This design was run with a modified .lib file in place of the original IHP SG13G2 PDK's. Gate delays, capacitances and power were changed (see the excerpt below), so these are not the results of the original IHP SG13G2. The PDK's .lef, .gds and wire RC files are unchanged.

==> config.mk <==
export PLATFORM = ihp-sg13g2
export DESIGN_NAME = fmap_serializer
export DESIGN_NICKNAME = d
export VERILOG_FILES = /design/src/rtl/fmap_serializer.sv
export SDC_FILE = /design/constraint.sdc
export NUM_CORES = 1
export LEC_CHECK = 0
export BUFFER_PORTS_ARGS = -buffer_cell sg13g2_buf_4
export CAP_MARGIN = 20
export CORE_ASPECT_RATIO = 0.5
export CORE_MARGIN = 18
export CORE_UTILIZATION = 30
export DETAILED_ROUTE_END_ITERATION = 10
export LIB_FILES = /design/modified/sg13g2_stdcell_typ_1p20V_25C.lib
export SETUP_SLACK_MARGIN = 0.05
export SKIP_LAST_GASP = 1
export SYNTH_ARGS = -nofsm -noshare
export SYNTH_HDL_FRONTEND = slang
export SYNTH_SLANG_ARGS = --single-unit
==> constraint.sdc <==
create_clock -name clk -period 2.2 [get_ports clk]
set_clock_uncertainty 0.05 [all_clocks]
set_input_delay 0.11 -clock clk [delete_from_list [all_inputs] [get_ports clk]]
set_output_delay 0.11 -clock clk [all_outputs]
set_load 0.1 [all_outputs]
==> src/rtl/fmap_serializer.sv <==
// fmap_serializer: accepts a whole packed feature map through a valid/ready
// load handshake, then streams its elements out one per cycle in index order
// with index and last markers. A new map may be loaded on the last beat of
// the current one, so frames can follow each other with no bubble.
module fmap_serializer #(
  parameter int fm_width   = 5,
  parameter int fm_height  = 5,
  parameter int value_size = 16,
  localparam int N         = fm_width * fm_height,
  localparam int IDX_W     = (N > 1) ? $clog2(N) : 1
) (
  input  logic                      clk,
  input  logic                      rst_n,
  input  logic                      in_valid,
  output logic                      in_ready,
  input  logic [N*value_size-1:0]   In_map,
  output logic                      out_valid,
  input  logic                      out_ready,
  output logic [value_size-1:0]     out_data,
  output logic [IDX_W-1:0]          out_index,
  output logic                      out_last
);

  typedef enum logic {IDLE, SEND} state_t;

  localparam logic [IDX_W-1:0] LAST_IDX = IDX_W'(N - 1);

  state_t state, next_state;
  logic [IDX_W-1:0] idx, idx_next;
  // Ascending element range so element 0 sits at the MSB end, matching In_map.
  logic [0:N-1][value_size-1:0] shadow;
  logic at_last;
  logic load;
  logic out_fire;

  // State, element counter and the captured map; the map only changes on a load.
  always_ff @(posedge clk or negedge rst_n) begin
    if (!rst_n) begin
      state  <= IDLE;
      idx    <= '0;
      shadow <= '0;
    end else begin
      state <= next_state;
      idx   <= idx_next;
      if (load) begin
        shadow <= In_map;
      end
    end
  end

  // Handshakes and next-state: a load is accepted when idle or on the final beat.
  always_comb begin
    at_last    = (idx == LAST_IDX);
    in_ready   = (state == IDLE) || ((state == SEND) && at_last && out_ready);
    load       = in_valid && in_ready;
    out_valid  = (state == SEND);
    out_fire   = out_valid && out_ready;
    next_state = state;
    idx_next   = idx;
    case (state)
      IDLE: begin
        if (load) begin
          next_state = SEND;
          idx_next   = '0;
        end
      end
      SEND: begin
        if (out_fire) begin
          if (at_last) begin
            idx_next   = '0;
            next_state = load ? SEND : IDLE;
          end else begin
            idx_next = idx + IDX_W'(1);
          end
        end
      end
      default: begin
        next_state = IDLE;
        idx_next   = '0;
      end
    endcase
  end

  // Element outputs come only from registered state and read zero while idle.
  always_comb begin
    out_data  = '0;
    out_index = '0;
    out_last  = 1'b0;
    if (state == SEND) begin
      out_data  = shadow[idx];
      out_index = idx;
      out_last  = at_last;
    end
  end

endmodule

==> ihp-sg13g2_excerpts/config.mk <==
# Excerpt of ihp-sg13g2/config.mk
# The design's config.mk overrides what is set with ?=.
export DONT_USE_CELLS += \
sg13g2_lgcp_1 \
sg13g2_sighold \
sg13g2_slgcp_1 \
sg13g2_dfrbp_2
export IO_PLACER_V ?= Metal2
export IO_PLACER_H ?= Metal3
export CORE_MARGIN ?= 17.5
export PLACE_DENSITY ?= 0.65
export MIN_ROUTING_LAYER    ?= Metal2
export MAX_ROUTING_LAYER    ?= Metal5
==> ihp-sg13g2_excerpts/tech.lef <==
# Excerpt of ihp-sg13g2/lef/sg13g2_tech.lef
LAYER Metal2
  TYPE ROUTING ;
  DIRECTION VERTICAL ;
  PITCH 0.48 ;
  WIDTH 0.20 ;
END Metal2
LAYER Metal3
  TYPE ROUTING ;
  DIRECTION HORIZONTAL ;
  PITCH 0.42 ;
  WIDTH 0.20 ;
END Metal3
LAYER Metal4
  TYPE ROUTING ;
  DIRECTION VERTICAL ;
  PITCH 0.48 ;
  WIDTH 0.20 ;
END Metal4
LAYER Metal5
  TYPE ROUTING ;
  DIRECTION HORIZONTAL ;
  PITCH 0.42 ;
  WIDTH 0.20 ;
END Metal5
# Excerpt of ihp-sg13g2/lef/sg13g2_stdcell.lef
SITE CoreSite
  CLASS CORE ;
  SIZE 0.48 BY 3.78 ;
END CoreSite
==> ihp-sg13g2_excerpts/setRC.tcl <==
# Excerpt of ihp-sg13g2/setRC.tcl
# Resistance in kohm and capacitance in pF, per um of wire. Final timing uses extracted values instead.
set_layer_rc -layer Metal2 -resistance 2.53519E-03 -capacitance 1.69121E-04
set_layer_rc -layer Metal3 -resistance 1.54329E-03 -capacitance 1.82832E-04
set_layer_rc -layer Metal4 -resistance 6.31424E-04 -capacitance 1.66454E-04
set_layer_rc -layer Metal5 -resistance 6.84051E-04 -capacitance 8.57431E-05
set_wire_rc -signal -resistance 2.07259E-03 -capacitance 1.73072E-04
set_wire_rc -clock -resistance 2.48603E-03 -capacitance 1.44812E-04
==> ihp-sg13g2_excerpts/modified/cells.lib <==
/* modified .lib: these are not the original PDK's values */
/* An excerpt, not the whole library; the values are the modified ones that the flow read. Cells:
   for some kinds of gate, the type with the most instances after synthesis of run 1. Some cells of
   the worst setup path after synthesis of run 1 are included. Some of that path's arcs have their
   delay table, with only the index points near the path's slews and loads. Where several tables fit
   an arc's edges, the slowest sets its delay; tables that set no delay on this path are left out.
   The other tables are samples, cut to their first index points. Everything else is left out. */
/* /design/modified/sg13g2_stdcell_typ_1p20V_25C.lib (modified) */
library (sg13g2_stdcell_typ_1p20V_25C) {
  delay_model : table_lookup;
  capacitive_load_unit (1,pf);
  leakage_power_unit : "1pW";
  time_unit : "1ns";
  voltage_unit : "1V";
  nom_voltage : 1.2;
  power_lut_template (POWER_7x7ds1) {
    variable_1 : input_transition_time;
    variable_2 : total_output_net_capacitance;
  }
  lu_table_template (TIMING_DELAY_7x7ds1) {
    variable_1 : input_net_transition;
    variable_2 : total_output_net_capacitance;
  }
  power_lut_template (passive_POWER_7x1ds1) {
    variable_1 : input_transition_time;
  }
  cell (sg13g2_a22oi_1) {
    area : 10.8486;
    cell_leakage_power : 237.459;
    pin (Y) {
      direction : "output";
      function : "!((A1*A2)+(B1*B2))";
      timing () {
        related_pin : "A2";
        timing_sense : negative_unate;
        timing_type : combinational;
        when : "(A1 * B1)";
        cell_rise (TIMING_DELAY_7x7ds1) {
          index_1 ("0.0966, 0.174, 0.3294");
          index_2 ("0.001, 0.0234");
          values ( \
            "0.0768072, 0.189799", \
            "0.0926066, 0.213619", \
            "0.113876, 0.255636" \
          );
        }
      }
    }
    pin (A1) {
      direction : "input";
      capacitance : 0.00319672;
    }
    pin (A2) {
      direction : "input";
      capacitance : 0.00318856;
    }
    pin (B1) {
      direction : "input";
      capacitance : 0.00312901;
    }
    pin (B2) {
      direction : "input";
      capacitance : 0.00310585;
    }
  }
  cell (sg13g2_and2_1) {
    area : 9.072;
    cell_leakage_power : 216.048;
    pin (X) {
      direction : "output";
      function : "(A*B)";
      timing () {
        related_pin : "A";
        timing_sense : positive_unate;
        timing_type : combinational;
        cell_fall (TIMING_DELAY_7x7ds1) {
          index_1 ("0.174, 0.3294, 0.6408");
          index_2 ("0.108, 0.18");
          values ( \
            "0.229497, 0.331677", \
            "0.250776, 0.352943", \
            "0.28039, 0.38266" \
          );
        }
      }
    }
    pin (A) {
      direction : "input";
      capacitance : 0.00269511;
    }
    pin (B) {
      direction : "input";
      capacitance : 0.00268829;
    }
  }
  cell (sg13g2_and3_1) {
    area : 12.7008;
    pin (X) {
      direction : "output";
      function : "(A*B*C)";
      timing () {
        related_pin : "A";
        timing_sense : positive_unate;
        timing_type : combinational;
        cell_fall (TIMING_DELAY_7x7ds1) {
          index_1 ("0.174, 0.3294");
          index_2 ("0.001, 0.0234");
          values ( \
            "0.0750733, 0.113579", \
            "0.0947731, 0.136111" \
          );
        }
      }
    }
    pin (A) {
      direction : "input";
      capacitance : 0.00268786;
    }
    pin (B) {
      direction : "input";
      capacitance : 0.00266527;
    }
    pin (C) {
      direction : "input";
      capacitance : 0.00267383;
    }
  }
  cell (sg13g2_buf_16) {
    area : 45.36;
    cell_leakage_power : 1343.83;
    pin (X) {
      direction : "output";
      function : "A";
      internal_power () {
        related_pin : "A";
        rise_power (POWER_7x7ds1) {
          index_1 ("0.0186, 0.0966");
          index_2 ("0.001, 0.3744");
          values ( \
            "0.0600629, 0.0668401", \
            "0.0591185, 0.0638224" \
          );
        }
      }
    }
    pin (A) {
      direction : "input";
      capacitance : 0.0182434;
    }
  }
  cell (sg13g2_buf_2) {
    area : 9.072;
    pin (X) {
      direction : "output";
      function : "A";
      timing () {
        related_pin : "A";
        timing_sense : positive_unate;
        timing_type : combinational;
        cell_fall (TIMING_DELAY_7x7ds1) {
          index_1 ("0.0186, 0.0966, 0.174");
          index_2 ("0.001, 0.0468, 0.078, 0.1296");
          values ( \
            "0.0573848, 0.115214, 0.148244, 0.202274", \
            "0.091489, 0.15054, 0.18365, 0.237647", \
            "0.113911, 0.174753, 0.208006, 0.261994" \
          );
        }
      }
    }
    pin (A) {
      direction : "input";
      capacitance : 0.00280261;
    }
  }
  cell (sg13g2_dfrbpq_1) {
    area : 48.9888;
    cell_leakage_power : 592.199;
    pin (Q) {
      direction : "output";
      function : "IQ";
      timing () {
        related_pin : "CLK";
        timing_sense : non_unate;
        timing_type : rising_edge;
        cell_fall (TIMING_DELAY_7x7ds1) {
          index_1 ("0.0186, 0.0966, 0.174");
          index_2 ("0.108, 0.18");
          values ( \
            "0.241836, 0.338826", \
            "0.264828, 0.362099", \
            "0.280197, 0.377162" \
          );
        }
      }
    }
    pin (CLK) {
      direction : "input";
      capacitance : 0.00301895;
      internal_power () {
        rise_power (passive_POWER_7x1ds1) {
          index_1 ("0.0186, 0.0966");
          values ( \
            "0.0115991, 0.0111935" \
          );
        }
      }
    }
    pin (D) {
      direction : "input";
      capacitance : 0.00154739;
    }
    pin (RESET_B) {
      direction : "input";
      capacitance : 0.00554446;
    }
    ff (IQ,IQN) {
      clear : "RESET_B'";
      clocked_on : "CLK";
      next_state : "D";
    }
  }
  cell (sg13g2_inv_1) {
    area : 5.4432;
    cell_leakage_power : 116.556;
    pin (Y) {
      direction : "output";
      function : "!(A)";
      timing () {
        related_pin : "A";
        timing_sense : negative_unate;
        timing_type : combinational;
        cell_rise (TIMING_DELAY_7x7ds1) {
          index_1 ("0.0186, 0.0966");
          index_2 ("0.001, 0.0234, 0.039");
          values ( \
            "0.0205647, 0.0848969, 0.128137", \
            "0.0398334, 0.127379, 0.172342" \
          );
        }
      }
    }
    pin (A) {
      direction : "input";
      capacitance : 0.00212191;
    }
  }
  cell (sg13g2_mux2_1) {
    area : 18.144;
    cell_leakage_power : 285.753;
    pin (X) {
      direction : "output";
      function : "(!S*A0)+(S*A1)";
      timing () {
        related_pin : "A0";
        timing_sense : positive_unate;
        timing_type : combinational;
        cell_rise (TIMING_DELAY_7x7ds1) {
          index_1 ("0.0186, 0.0966, 0.174");
          index_2 ("0.001, 0.0234");
          values ( \
            "0.0451022, 0.0854183", \
            "0.0653764, 0.105882", \
            "0.0791729, 0.120189" \
          );
        }
      }
      internal_power () {
        related_pin : "S";
        rise_power (POWER_7x7ds1) {
          index_1 ("0.0186, 0.0966");
          index_2 ("0.001, 0.0234, 0.039");
          values ( \
            "0.0119813, 0.0124837, 0.01252", \
            "0.0118608, 0.0123377, 0.0124148" \
          );
        }
      }
    }
    pin (A0) {
      direction : "input";
      capacitance : 0.00247469;
    }
    pin (A1) {
      direction : "input";
      capacitance : 0.0025673;
    }
    pin (S) {
      direction : "input";
      capacitance : 0.00449478;
    }
  }
  cell (sg13g2_nand2_1) {
    area : 7.2576;
    cell_leakage_power : 151.929;
    pin (Y) {
      direction : "output";
      function : "!(A*B)";
    }
    pin (A) {
      direction : "input";
      capacitance : 0.0032611;
    }
    pin (B) {
      direction : "input";
      capacitance : 0.00336528;
    }
  }
  cell (sg13g2_nand4_1) {
    area : 10.8864;
    pin (Y) {
      direction : "output";
      function : "!(A*B*C*D)";
      timing () {
        related_pin : "A";
        timing_sense : negative_unate;
        timing_type : combinational;
        cell_fall (TIMING_DELAY_7x7ds1) {
          index_1 ("0.0186, 0.0966");
          index_2 ("0.0648, 0.108");
          values ( \
            "0.544154, 0.872803", \
            "0.577365, 0.906124" \
          );
        }
      }
    }
    pin (A) {
      direction : "input";
      capacitance : 0.00324426;
    }
    pin (B) {
      direction : "input";
      capacitance : 0.00340168;
    }
    pin (C) {
      direction : "input";
      capacitance : 0.00342285;
    }
    pin (D) {
      direction : "input";
      capacitance : 0.00338925;
    }
  }
  cell (sg13g2_nor2_1) {
    area : 7.2576;
    cell_leakage_power : 73.8019;
    pin (Y) {
      direction : "output";
      function : "!(A+B)";
      timing () {
        related_pin : "A";
        timing_sense : negative_unate;
        timing_type : combinational;
        cell_rise (TIMING_DELAY_7x7ds1) {
          index_1 ("0.0186, 0.0966, 0.174");
          index_2 ("0.001, 0.0234");
          values ( \
            "0.0264272, 0.108938", \
            "0.0413347, 0.128545", \
            "0.0494348, 0.145653" \
          );
        }
      }
    }
    pin (A) {
      direction : "input";
      capacitance : 0.00331434;
    }
    pin (B) {
      direction : "input";
      capacitance : 0.00318178;
    }
  }
  cell (sg13g2_o21ai_1) {
    area : 9.072;
    cell_leakage_power : 139.304;
    pin (Y) {
      direction : "output";
      function : "!((A1+A2)*B1)";
      timing () {
        related_pin : "A1";
        timing_sense : negative_unate;
        timing_type : combinational;
        cell_rise (TIMING_DELAY_7x7ds1) {
          index_1 ("0.0186, 0.0966, 0.174");
          index_2 ("0.001, 0.0234");
          values ( \
            "0.0655047, 0.219154", \
            "0.0934413, 0.250911", \
            "0.111606, 0.27809" \
          );
        }
      }
    }
    pin (A1) {
      direction : "input";
      capacitance : 0.00289953;
    }
    pin (A2) {
      direction : "input";
      capacitance : 0.00287292;
    }
    pin (B1) {
      direction : "input";
      capacitance : 0.00276028;
    }
  }
  cell (sg13g2_xnor2_1) {
    area : 14.5152;
    cell_leakage_power : 301.889;
    pin (Y) {
      direction : "output";
      function : "!(A^B)";
      timing () {
        related_pin : "A";
        timing_sense : non_unate;
        timing_type : combinational;
        cell_rise (TIMING_DELAY_7x7ds1) {
          index_1 ("0.0186, 0.0966, 0.174");
          index_2 ("0.001, 0.0234");
          values ( \
            "0.0397092, 0.136083", \
            "0.0598146, 0.159566", \
            "0.0723045, 0.179848" \
          );
        }
      }
    }
    pin (A) {
      direction : "input";
      capacitance : 0.00432878;
    }
    pin (B) {
      direction : "input";
      capacitance : 0.003918;
    }
  }
}
# results with the modified .lib
Word-level counts from Yosys, hierarchy flattened

Index checks and enable logic that the tools add are counted.

Equality and inequality tests: 3
Reductions and logical operators: 6
$lt $le $gt $ge: 1
Bitwise gates (word level): 2
$add $sub $neg: 1
Muxes and demuxes: 14

Operator list:

| cell                                                  | number |
|---|---|
| binary-select mux 16 bit (select 5 bit)               | 1 |
| 2-to-1 mux 16 bit                                     | 3 |
| 2-to-1 mux 5 bit                                      | 4 |
| case mux 5 bit (2 select lines)                       | 1 |
| >= comparator 6 bit, second input constant            | 1 |
| NOT 5 -> 6 bit                                        | 1 |
| adder 5 x 1 -> 5 bit, second input constant           | 1 |
| == test 5 bit, second input constant                  | 1 |
| logical AND 1 bit                                     | 4 |
| 2-to-1 mux 1 bit                                      | 4 |
| inequality test 2 x 1 -> 1 bit, second input constant | 1 |
| inequality test 2 bit, second input constant          | 1 |
| case mux 1 bit (2 select lines)                       | 1 |
| AND reduction 2 bit                                   | 1 |
| logical OR 1 bit                                      | 1 |
| NOT 1 bit                                             | 1 |

Input port bits: 404
Register bits after elaboration: 406
Word-level logic and storage cells: 54
Output and inout bits: 24

Depth between registers and ports, before layout

Gate-level depths: netlist of run 1.

Word-level depth: 9
Gate-level depth with buffers: 9
Mapped depth without buffers: 5

Worst setup path before layout of run 1

Ideal clock, no wire load.

Path type: reg-to-output
From: register state (netlist: out_valid)
To: output out_data[11]
Required time: 2.040 ns
Stages on the path, launching flop included: 7
Setup slack: 0.244 ns
Path buffers: 2
Arrival time: 1.796 ns
Cell sequence: dfrbpq_1 -> and2_1 -> and3_1 -> buf_2 -> buf_2 -> a22oi_1 -> nand4_1

Word-level cells in the longest chain between the ends: 1

Ends and longest elaborated chain:

| what                   | RTL line | text |
|---|---|---|
| start, declared        | 28       | `state_t state, next_state;` |
| start signal, assigned | 43       | `state <= next_state;` |
| 2-to-1 mux 16 bit      | 89       | `if (state == SEND) begin` |
| end, declared          | 19       | `output logic [value_size-1:0] out_data,` |

No other way between the ends.

Final worst setup path of run 1

From: register idx[1]
To: output out_data[8]

Word-level cells in the longest chain between the ends: 5

Ends and longest elaborated chain:

| what                                                  | RTL line | text |
|---|---|---|
| start, declared                                       | 29       | `logic [IDX_W-1:0] idx, idx_next;` |
| start signal, assigned                                | 44       | `idx <= idx_next;` |
| NOT 5 -> 6 bit (implied by the code)                  | 90       | `out_data = shadow[idx];` |
| binary-select mux 16 bit (select 5 bit)               | 90       |  |
| 2-to-1 mux 16 bit (implied by the code) (2 in series) | 90       |  |
| 2-to-1 mux 16 bit                                     | 89       |  |

No other way between the ends. The select of a mux whose other input is x is not followed.

Cells and area after synthesis of run 1, for the excerpt's cell types

Instances and area:

| cell type                     | number | total area (um2) |
|---|---|---|
| dfrbpq_1                      | 406    | 19,889.5 |
| mux2_1                        | 402    | 7,293.9 |
| a22oi_1                       | 47     | 509.9 |
| buf_16                        | 45     | 2,041.2 |
| buf_2                         | 20     | 181.4 |
| nand2_1                       | 20     | 145.2 |
| nand4_1                       | 16     | 174.2 |
| nor2_1                        | 15     | 108.9 |
| o21ai_1                       | 13     | 117.9 |
| inv_1                         | 8      | 43.5 |
| and2_1                        | 4      | 36.3 |
| and3_1                        | 2      | 25.4 |
| xnor2_1                       | 1      | 14.5 |
| types not in the excerpt (17) | 148    | 4,069.7 |
| total                         | 1,147  | 34,651.4 |

Slew, load and delay along the worst setup path after synthesis of run 1

Ideal clock, no wire load.

Path type: reg-to-output
Clock arrival at the launching flip-flop: 0.0000 ns

Arcs:

| cell type | pins   | transitions | input transition (ns) | fanout | load capacitance (pF) | cell delay (ns) |
|---|---|---|---|---|---|---|
| dfrbpq_1  | CLK->Q | rise->fall  | 0.0000                | 4      | 0.1086                | 0.2371 |
| and2_1    | A->X   | fall->fall  | 0.2031                | 3      | 0.1089                | 0.2348 |
| and3_1    | A->X   | fall->fall  | 0.2158                | 1      | 0.0028                | 0.0834 |
| buf_2     | A->X   | fall->fall  | 0.0177                | 8      | 0.0247                | 0.0869 |
| buf_2     | A->X   | fall->fall  | 0.0470                | 10     | 0.1289                | 0.2144 |
| a22oi_1   | A2->Y  | fall->rise  | 0.1919                | 1      | 0.0033                | 0.1076 |
| nand4_1   | A->Y   | rise->fall  | 0.0646                | 1      | 0.1000                | 0.8316 |

Arrival time: 1.7959 ns
Required time: 2.0400 ns
Setup slack: 0.2441 ns

# results with the modified .lib
==> metrics.txt, run 1 <==
MaxCap Viol Count 0; Vias 14,200; post-synthesis cell type count 30; worst slew pin tran 0.414 ns; Slew HR 83.5%; I/O pin total 428; register area 19,900 sq um; Leak Pwr 4100 nW; clk slew on worst S/H paths 0.03 ns; Synth Warn # 1; Post-CTS Repair Setup Buffers 0; Avg Cell Area, Syn 30.2 sq um; final std cells w/o fill 2,158; DRT antenna net count 0; share of cells above drive strength 1 24.7%; sequential area share after synthesis 57.4%; kind of critical path reg2out; Final Hold Fails 0; clock latency on the worst-skew pair 0.27 ns; initial antenna violation count 0; critical path required time 2.04 ns; Initial Util 30.3%; commonest register cell after synthesis dfrbpq_1; largest net degree at the start of global routing 9; final global-route overflow total 0; clk root buf buf_16; gpl congestion 0.489; Power Dens Cells 660 nW/um^2; Max Clock Freq 502 MHz; synthesized area 34,700 sq um; CP Capture Type output pin; WP data arrival 1.83 ns; CTS resizes 0; DRT iter0 DRCs 1,059; dpl hpwl 73,400 um; HP Class in2reg; cells after synthesis 1,147; RSZ-0062 raised after global routing false; Vias/cell 6.56; first-pass GRT wire length 132,000 um; drt pass-1 iters 5; vias in the first global route 14,800; CTS sink count 406; Routed WL 96,000 um; tap cells 0; final worst-path cycle share 90.6%; IO Port Bufs 427; routed len/inst 44.5 um; Num CTS Buffers 60; FF+latch count, synth 406; dpl cells 1,690; Inserted Diodes 0; Multi-input gate area 12,300 sq um; die height 276 um; syn nets 1,551; CP max FO 8; Yosys top cell area share 57.4%; count leader, synth dfrbpq_1; maximum clock path buffer count 3; NumNets Final 2,558; Setup TNS 0 ns; Die ar. 143,000 sq um; CTS H-tree depth 3; Rows 63; Setup violations, final 0; worst vdd ir 0.00812 V; CTS tree built; ranking of synthesized cells by area dfrbpq_1 57%, mux2_1 21%, mux4_1 10%; Slew Limit Fails 0; post-synth top area cell dfrbpq_1; Fill cells 6,183; Post-CTS Hold Fix Bufs 352; Commonest cells post-synth 406 x dfrbpq_1, 402 x mux2_1, 91 x mux4_1, 47 x a22oi_1, 45 x buf_16; post-layout min period 1.99 ns; Worst setup SP type register; Core Region 114,000 sq um; Die X 517 um; GRT Util Overall 8.37%; Layout area overhead 42.9%; status completed; max-fanout violation count 0; Remaining DRCs 0
-- layout make-up --
class / instances / share of cell area, %
Timing Repair Buffer: 1027 / 28.9
Sequential cell: 406 / 40.2
Clock inverter: 1 / 0.0220
Inverter: 8 / 0.0879
Clock buffer: 65 / 5.95
Multi-Input combinational cell: 651 / 24.8
-- path summary, 6_finish.rpt --
check,startpoint,endpoint,slack (ns),cells past startpoint
max reg2reg,idx[0]$_DFFE_PN0P_,shadow[134]$_DFFE_PN0P_,0.68,9
min in group asynchronous,rst_n,shadow[384]$_DFFE_PN0P_,0.12,2
min reg2reg,shadow[371]$_DFFE_PN0P_,shadow[371]$_DFFE_PN0P_,0.13,1
min,out_ready,idx[0]$_DFFE_PN0P_,0.08,4
max in group asynchronous,rst_n,shadow[244]$_DFFE_PN0P_,1.20,5
max,idx[1]$_DFFE_PN0P_,out_data[8],0.21,6
-- worst max-delay path: stages (launching register included) --
cell	delay [ns]
dfrbpq_1	0.16
buf_1	0.27
buf_1	0.33
mux4_1	0.18
a22oi_1	0.14
nand4_1	0.28
buf_4	0.20
-- cells in the final DEF (no fill, tap or decap), drive strengths merged, types with 2 or more instances in the layout --
| cell type | n |
|---|---|
| a22oi | 47 |
| dlygate4sd3 | 402 |
| nor3 | 6 |
| a21o | 2 |
| o21ai | 13 |
| nor2b | 3 |
| nor2 | 18 |
| and2 | 5 |
| nand3 | 6 |
| nand2b | 6 |
| nand4 | 16 |
| a221oi | 3 |
| dfrbpq | 406 |
| buf | 690 |
| nand2 | 20 |
| a21oi | 8 |
| mux2 | 402 |
| mux4 | 91 |
| and3 | 3 |
| inv | 9 |
-- stage by stage --
| step | util, % | instance area, sq um | setup WS, ns | hold WS (ns) | total power, mW |
|---|---|---|---|---|---|
| after floorplan | - | 34700 | 0.244 | 0.119 | 23.9 |
| after global placement | 35.0 | 40000 | 0.519 | 0.129 | 26.3 |
| after detailed placement | 35.0 | 40000 | 0.499 | 0.129 | 26.3 |
| after CTS | 42.6 | 48700 | 0.191 | -0.0817 | 32.6 |
| after global routing | 43.3 | 49500 | 0.110 | 0.0600 | 33.7 |
| final | 43.3 | 49500 | 0.208 | 0.0762 | 32.7 |
-- sequential cells by signal, summed over array words and instances (netlist names) --
name       flops
out_valid      1
idx            5
shadow       400
-- report_power, final --
part / internal [mW] / switching, mW
registers: 15.9 / 1.31
clock network: 3.53 / 2.40
logic: 6.04 / 3.53
total: 25.5 / 7.24
-- layer usage --
metal	GRT usage (%)	wire length (um)	vias up
Metal5	0	0	-
Metal4	0.411	4830	0
Metal2	23.7	57600	6926
Metal3	10.7	33500	437
Metal1	-	-	6789
-- cell families after synthesis --
logic type / after synthesis / share of synthesized area (%)
compound gates: 73 / 2.23
xor+xnor: 1 / 0.0419
buf+inv: 90 / 7.10
flops: 406 / 57.4
mux: 493 / 31.1
simple gates: 84 / 2.18
Note: power is estimated with default switching activity, not from simulation.
==> run 2: changes to the inputs <==
==> constraint.sdc (replaced) <==
create_clock -name clk -period 2.5 [get_ports clk]
set_clock_uncertainty 0.05 [all_clocks]
set_input_delay 0.125 -clock clk [delete_from_list [all_inputs] [get_ports clk]]
set_output_delay 0.125 -clock clk [all_outputs]
set_load 0.1 [all_outputs]
# results with the modified .lib
==> run 2 against run 1 <==
  * Die area stayed put
  * Critical endpoint is now out_data[0]
  * Largest cell class unchanged
  * Largest power group unchanged
  * Via count is 0.25% higher
  * Register-to-register slack better by 0.26 ns
  * Count of clock-buffer cells in the layout stayed put
  * Global-route usage hardly changed
==> metrics.txt, run 2 (same netlist as run 1, synthesis figures left out) <==
Crit path top cell by count buf_1 (unchanged); GRT Util Overall 8.35% (was 8.37%); Routed WL 96,300 um (was 96,000 um); max reg flops 400 (unchanged); dpl cells 1,690 (unchanged); Max Clock Freq 508 MHz; kind of critical path reg2out (unchanged); commonest non-fill, non-tap cells in the layout 428 x buf_4, 406 x dfrbpq_1, 403 x dlygate4sd3_1, 402 x mux2_1, 186 x buf_1 (was 430 x buf_4, 406 x dfrbpq_1, 402 x mux2_1, 402 x dlygate4sd3_1, 166 x buf_1); DRT iter0 DRCs 1,089 (was 1,059); CTS tree built (unchanged); Core Region 114,000 sq um (unchanged); maximum clock path buffer count 3 (unchanged); Largest Register shadow (unchanged); largest net degree at the start of global routing 9 (unchanged); CP max FO 8 (unchanged); dpl hpwl 74,300 um (was 73,400 um); Vias 14,200 (about the same); Metal3 wire length 34,600 um (was 33,500 um); routed len/inst 44.6 um (was 44.5 um); CP Buf/Inv Count 4 (was 3); Initial Util 30.3% (unchanged); Remaining DRCs 0 (unchanged); HP Class in2reg (unchanged); Slew HR 82.8% (was 83.5%); CTS sink count 406 (unchanged); worst slew pin tran 0.431 ns (was 0.414 ns); hold slack 0.0898 ns (was 0.0762 ns); Die ar. 143,000 sq um (unchanged); pre-CTS WS 0.787 ns (was 0.499 ns); r2r setup slk 0.94 ns (was 0.68 ns); IO Port Bufs 427 (unchanged); Slew Limit Fails 0 (unchanged); most common cell after layout, fill and taps aside buf_4 (unchanged); CP peak stage delay 0.28 ns (was 0.33 ns); crit-path leading delay family buffers and inverters (unchanged); max-fanout violation count 0 (unchanged); wl on Metal2 56,600 um (was 57,600 um); final global-route overflow total 0 (unchanged); status completed (unchanged); Die X 517 um (unchanged); Power Dens Cells 582 nW/um^2 (was 660 nW/um^2); final worst-path cycle share 78.7%; Pwr Total 28.8 mW (was 32.7 mW); CP Capture Type output pin (unchanged); Final Hold Fails 0 (unchanged); Worst setup SP type register (unchanged); critical path required time 2.33 ns (was 2.04 ns); Slowest-stage cell, CP buf_1 (unchanged); clock latency on the worst-skew pair 0.27 ns (about the same); vias in the first global route 15,100 (was 14,800); DRT antenna net count 0 (unchanged); crit path cell chain buf_1, buf_1, buf_1, mux4_1, a22oi_1, nand4_1, buf_4 (was buf_1, buf_1, mux4_1, a22oi_1, nand4_1, buf_4); Leak Pwr 4090 nW (was 4100 nW); WP data arrival 1.79 ns (was 1.83 ns); drt pass-1 iters 4 (was 5); share of cells above drive strength 1 23.7% (was 24.7%); I/O pin total 428 (unchanged); Metal4 wire length 5030 um (was 4830 um); Num CTS Buffers 60 (unchanged); Inserted Diodes 0 (unchanged); MaxCap Viol Count 0 (unchanged); NumNets Final 2,559 (was 2,558); initial antenna violation count 0 (unchanged); RSZ-0062 raised after global routing false (unchanged); CTS resizes 0 (unchanged); clk slew on worst S/H paths 0.03 ns (about the same); Layout area overhead 42.7% (was 42.9%); PnR worst setup slack 0.532 ns (was 0.208 ns); worst vdd ir 0.0236 V (was 0.00812 V); CTS H-tree depth 3 (unchanged); Vias/cell 6.57 (was 6.56); Setup violations, final 0 (unchanged); tap cells 0 (unchanged); gpl congestion 0.498 (was 0.489); Setup TNS 0 ns (unchanged); Rows 63 (unchanged); final std cells w/o fill 2,159 (was 2,158); first-pass GRT wire length 132,000 um (about the same); post-layout min period 1.97 ns; die height 276 um (unchanged); clk root buf buf_16 (unchanged)
run 2: cell types whose count changed in the layout (fill, tap and decap cells not counted):
cell / delta
buf_1: +20
buf_4: -2
buf_8: -4
dlygate4sd3_1: +1
buf_2: -14
run 2: final cells by class:
type / count / area [sq um]
timing repair buffer: 1028 / 14200
inverter: 8 / 43.5
fill: 6219 / 64900
multi-input combinational: 651 / 12300
clock inverter: 1 / 10.9
sequential: 406 / 19900
clock buffer: 65 / 2950
run 2: what timing repair did:
item | in CTS | in global routing
hold buffers | 352 | 51
setup buffers | 0 | 0
hold endpoints to repair | 402 | 50
run 2: path summary, 6_finish.rpt:
check,cells past startpoint,to,from
setup reg to reg,10,shadow[349]$_DFFE_PN0P_,idx[4]$_DFFE_PN0P_
hold / removal,5,idx[2]$_DFFE_PN0P_,out_ready
hold reg to reg,1,shadow[374]$_DFFE_PN0P_,shadow[374]$_DFFE_PN0P_
setup / recovery,7,out_data[0],idx[1]$_DFFE_PN0P_
min in group asynchronous,2,shadow[175]$_DFFE_PN0P_,rst_n
max in group asynchronous,6,shadow[245]$_DFFE_PN0P_,rst_n
run 2: metrics by stage:
step | utilization, % | cell area, sq um
floorplan | - | 34700
global placement | 34.9 | 39900
detailed placement | 34.9 | 39900
CTS | 42.5 | 48600
global route | 43.3 | 49400
finish | 43.3 | 49400
run 2: power by group:
group / switching [mW] / internal [mW] / total [mW]
logic: 3.05 / 5.31 / 8.35
clock network: 2.11 / 3.10 / 5.21
registers: 1.20 / 14.0 / 15.2
run 2: worst min-delay path: stages:
cell     delay, ns
buf_4         0.06
nand3_1       0.04
xnor2_1       0.05
a22oi_1       0.07
inv_1         0.04
run 2: metal layers:
layer / part of all wire (%) / vias up / global-route usage, %
Metal2: 59 / 6979 / 22.9
Metal3: 36 / 430 / 11.0
Metal5: 0.023 / - / 0
Metal1: - / 6776 / -
Metal4: 5.2 / 2 / 0.754
==> run 3: changes to the inputs <==
==> constraint.sdc (replaced) <==
create_clock -name clk -period 1.75 [get_ports clk]
set_clock_uncertainty 0.05 [all_clocks]
set_input_delay 0.0875 -clock clk [delete_from_list [all_inputs] [get_ports clk]]
set_output_delay 0.0875 -clock clk [all_outputs]
set_load 0.1 [all_outputs]
# results with the modified .lib
==> run 3 against run 2 <==
  * Global-route usage is essentially flat
  * Wire length shrank 0.59%
  * Design area grew 0.93%
  * Critical path type unchanged
  * Die area is the same
  * Sequential cell count is the same
  * Largest power group unchanged
  * Via count shrank 0.42%
  * Combinational power grew 49%
  * Sequential power grew 42%
==> metrics.txt, run 3 (same netlist as run 1, synthesis figures left out) <==
status completed (unchanged); CTS tree built (unchanged); final worst-path cycle share 94.8%; Layout area overhead 44.0% (was 42.7%); WP data arrival 1.52 ns (was 1.79 ns); Slowest-stage cell, CP nand4_1 (was buf_1); Die X 517 um (unchanged); gpl congestion 0.490 (was 0.498); CP Capture Type output pin (unchanged); Routed WL 95,700 um (was 96,300 um); tap cells 0 (unchanged); critical path required time 1.61 ns (was 2.33 ns); final global-route overflow total 0 (unchanged); CP peak stage delay 0.31 ns (was 0.28 ns); commonest non-fill, non-tap cells in the layout 430 x buf_4, 404 x dfrbpq_1, 403 x dlygate4sd3_1, 402 x mux2_1, 159 x buf_1 (was 428 x buf_4, 406 x dfrbpq_1, 403 x dlygate4sd3_1, 402 x mux2_1, 186 x buf_1); clock latency on the worst-skew pair 0.27 ns (about the same); IO Port Bufs 427 (unchanged); DRT iter0 DRCs 968 (was 1,089); gr busiest metal Metal2 (unchanged); maximum clock path buffer count 3 (unchanged); Vias/cell 6.49 (was 6.57); Slew Limit Fails 0 (unchanged); Metal2 usage 23.4% (was 22.9%); worst vdd ir 0.0271 V (was 0.0236 V); Final Hold Fails 0 (unchanged); Slew HR 87.3% (was 82.8%); share of cells above drive strength 1 25.9% (was 23.7%); most common cell after layout, fill and taps aside buf_4 (unchanged); worst slew pin tran 0.317 ns (was 0.431 ns); P_sw 9.22 mW (was 6.35 mW); Power Dens Cells 829 nW/um^2 (was 582 nW/um^2); final core occ 43.7% (was 43.3%); internal cell power 32.1 mW (was 22.4 mW); Metal4 usage 0.274% (was 0.754%); final std cells w/o fill 2,178 (was 2,159); Vias 14,100 (was 14,200); register area 19,900 sq um (about the same); die height 276 um (unchanged); largest net degree at the start of global routing 9 (unchanged); MaxCap Viol Count 0 (unchanged); Seq pwr share 52.1% (was 52.8%); DRT antenna net count 0 (unchanged); kind of critical path reg2out (unchanged); clk root buf buf_16 (unchanged); Leak Pwr 4090 nW (about the same); Worst setup SP type register (unchanged); dpl hpwl 74,500 um (was 74,300 um); Max Clock Freq 603 MHz; clk slew on worst S/H paths 0.03 ns (about the same); Inserted Diodes 0 (unchanged); Post-CTS Repair Setup Buffers 0 (unchanged); CP max FO 8 (unchanged); Die ar. 143,000 sq um (unchanged); vias in the first global route 14,900 (was 15,100); NumNets Final 2,578 (was 2,559); HP Class reg2reg (was in2reg); first-pass GRT wire length 131,000 um (was 132,000 um); CTS sink count 406 (unchanged); crit path cell chain buf_2, mux4_1, a22oi_1, nand4_1, buf_4 (was buf_1, buf_1, buf_1, mux4_1, a22oi_1, nand4_1, buf_4); max reg flops 400 (unchanged); I/O pin total 428 (unchanged); Setup violations, final 0 (unchanged); max-fanout violation count 0 (unchanged); initial antenna violation count 0 (unchanged); Core Region 114,000 sq um (unchanged); clock group share of total power 18.0% (was 18.1%); Initial Util 30.3% (unchanged); Metal3 Usage GRT 10.9% (was 11.0%); GRT Util Overall 8.32% (was 8.35%); RSZ-0062 raised after global routing true (was false); switch share 22.3% (was 22.1%); CTS H-tree depth 3 (unchanged); drt pass-1 iters 5 (was 4); dpl cells 1,709 (was 1,690); Rows 63 (unchanged); post-layout min period 1.66 ns; Setup TNS 0 ns (unchanged); Largest Register shadow (unchanged); Num CTS Buffers 60 (unchanged); Remaining DRCs 0 (unchanged); Comb pwr share 29.9% (was 29.1%); routed len/inst 43.9 um (was 44.6 um); Multi-input gate area 12,300 sq um (about the same); Fill cells 6,167 (was 6,219)
## run 3: cell count changes in the layout (fill, tap and decap cells not counted), moves of 2 or more
| cell | delta |
|---|---|
| and2_1 | -2 |
| and2_2 | +2 |
| buf_1 | -27 |
| buf_2 | +30 |
| buf_4 | +2 |
| buf_8 | +14 |
| dfrbpq_1 | -2 |
| dfrbpq_2 | +2 |
## run 3: routing by layer
| layer | routed length, um | part of all wire, % | up-vias |
|---|---|---|---|
| Metal1 | - | - | 6824 |
| Metal4 | 3660 | 3.8 | 11 |
| Metal2 | 58000 | 61 | 6906 |
| Metal5 | 34 | 0.036 | - |
| Metal3 | 34000 | 36 | 386 |
## run 3: path summary, 6_finish.rpt
path                                          from                       to  slack, ns  cells after the start
max                             idx[1]$_DFFE_PN0P_              out_data[4]       0.09                      5
max in group asynchronous                    rst_n  shadow[164]$_DFFE_PN0P_       0.65                      5
min in group asynchronous                    rst_n  shadow[232]$_DFFE_PN0P_       0.30                      2
min                        shadow[291]$_DFFE_PN0P_  shadow[291]$_DFFE_PN0P_       0.13                      1
min reg2reg                shadow[291]$_DFFE_PN0P_  shadow[291]$_DFFE_PN0P_       0.13                      1
max reg2reg                     idx[4]$_DFFE_PN0P_  shadow[268]$_DFFE_PN0P_       0.33                      8
## run 3: worst max-delay path, delay by kind of cell (launching register included)
| kind | cells | cell delay [ns] |
|---|---|---|
| buffers and inverters | 2 | 0.41 |
| and+or+nand+nor | 1 | 0.31 |
| muxes | 1 | 0.18 |
| AOI/OAI and AO/OA | 1 | 0.18 |
| DFF | 1 | 0.15 |
## run 3: power groups by stage
stage          Sequential, mW  Combinational [mW]  Clock [mW]
6_report                 21.6                12.4        7.45
3_5_place_dp             21.6                11.7           0
3_3_place_gp             21.6                11.7           0
2_1_floorplan            20.9                9.17           0
4_1_cts                  21.5                12.3        7.43
5_1_grt                  21.9                12.9        7.79
## run 3: through the flow
step / worst slack, ns / power (mW) / area (sq um) / hold WS (ns)
5_1_grt: 0.00419 / 42.6 / 49900 / 0.136
3_3_place_gp: 0.231 / 33.3 / 40200 / 0.129
2_1_floorplan: 0.0597 / 30.1 / 34700 / 0.0967
6_report: 0.0908 / 41.4 / 49900 / 0.132
3_5_place_dp: 0.220 / 33.4 / 40200 / 0.129
4_1_cts: 0.0351 / 41.2 / 49100 / -0.115
## run 3: final cells by class
class | instances | share of cell area [%]
Clock buffer | 65 | 5.91
Clock inverter | 1 | 0.0218
Inverter | 8 | 0.0873
Multi-Input combinational cell | 651 | 24.7
Sequential cell | 406 | 39.9
Timing Repair Buffer | 1047 | 29.4
## run 3: what timing repair did
action | CTS | global route
hold endpoints to repair | 406 | 48
hold buffers | 356 | 47
endpoints found under the setup margin | 5 | 13
pin swaps | 2 | 4
gates cloned | 0 | 0
gates resized for setup | 16 | 12
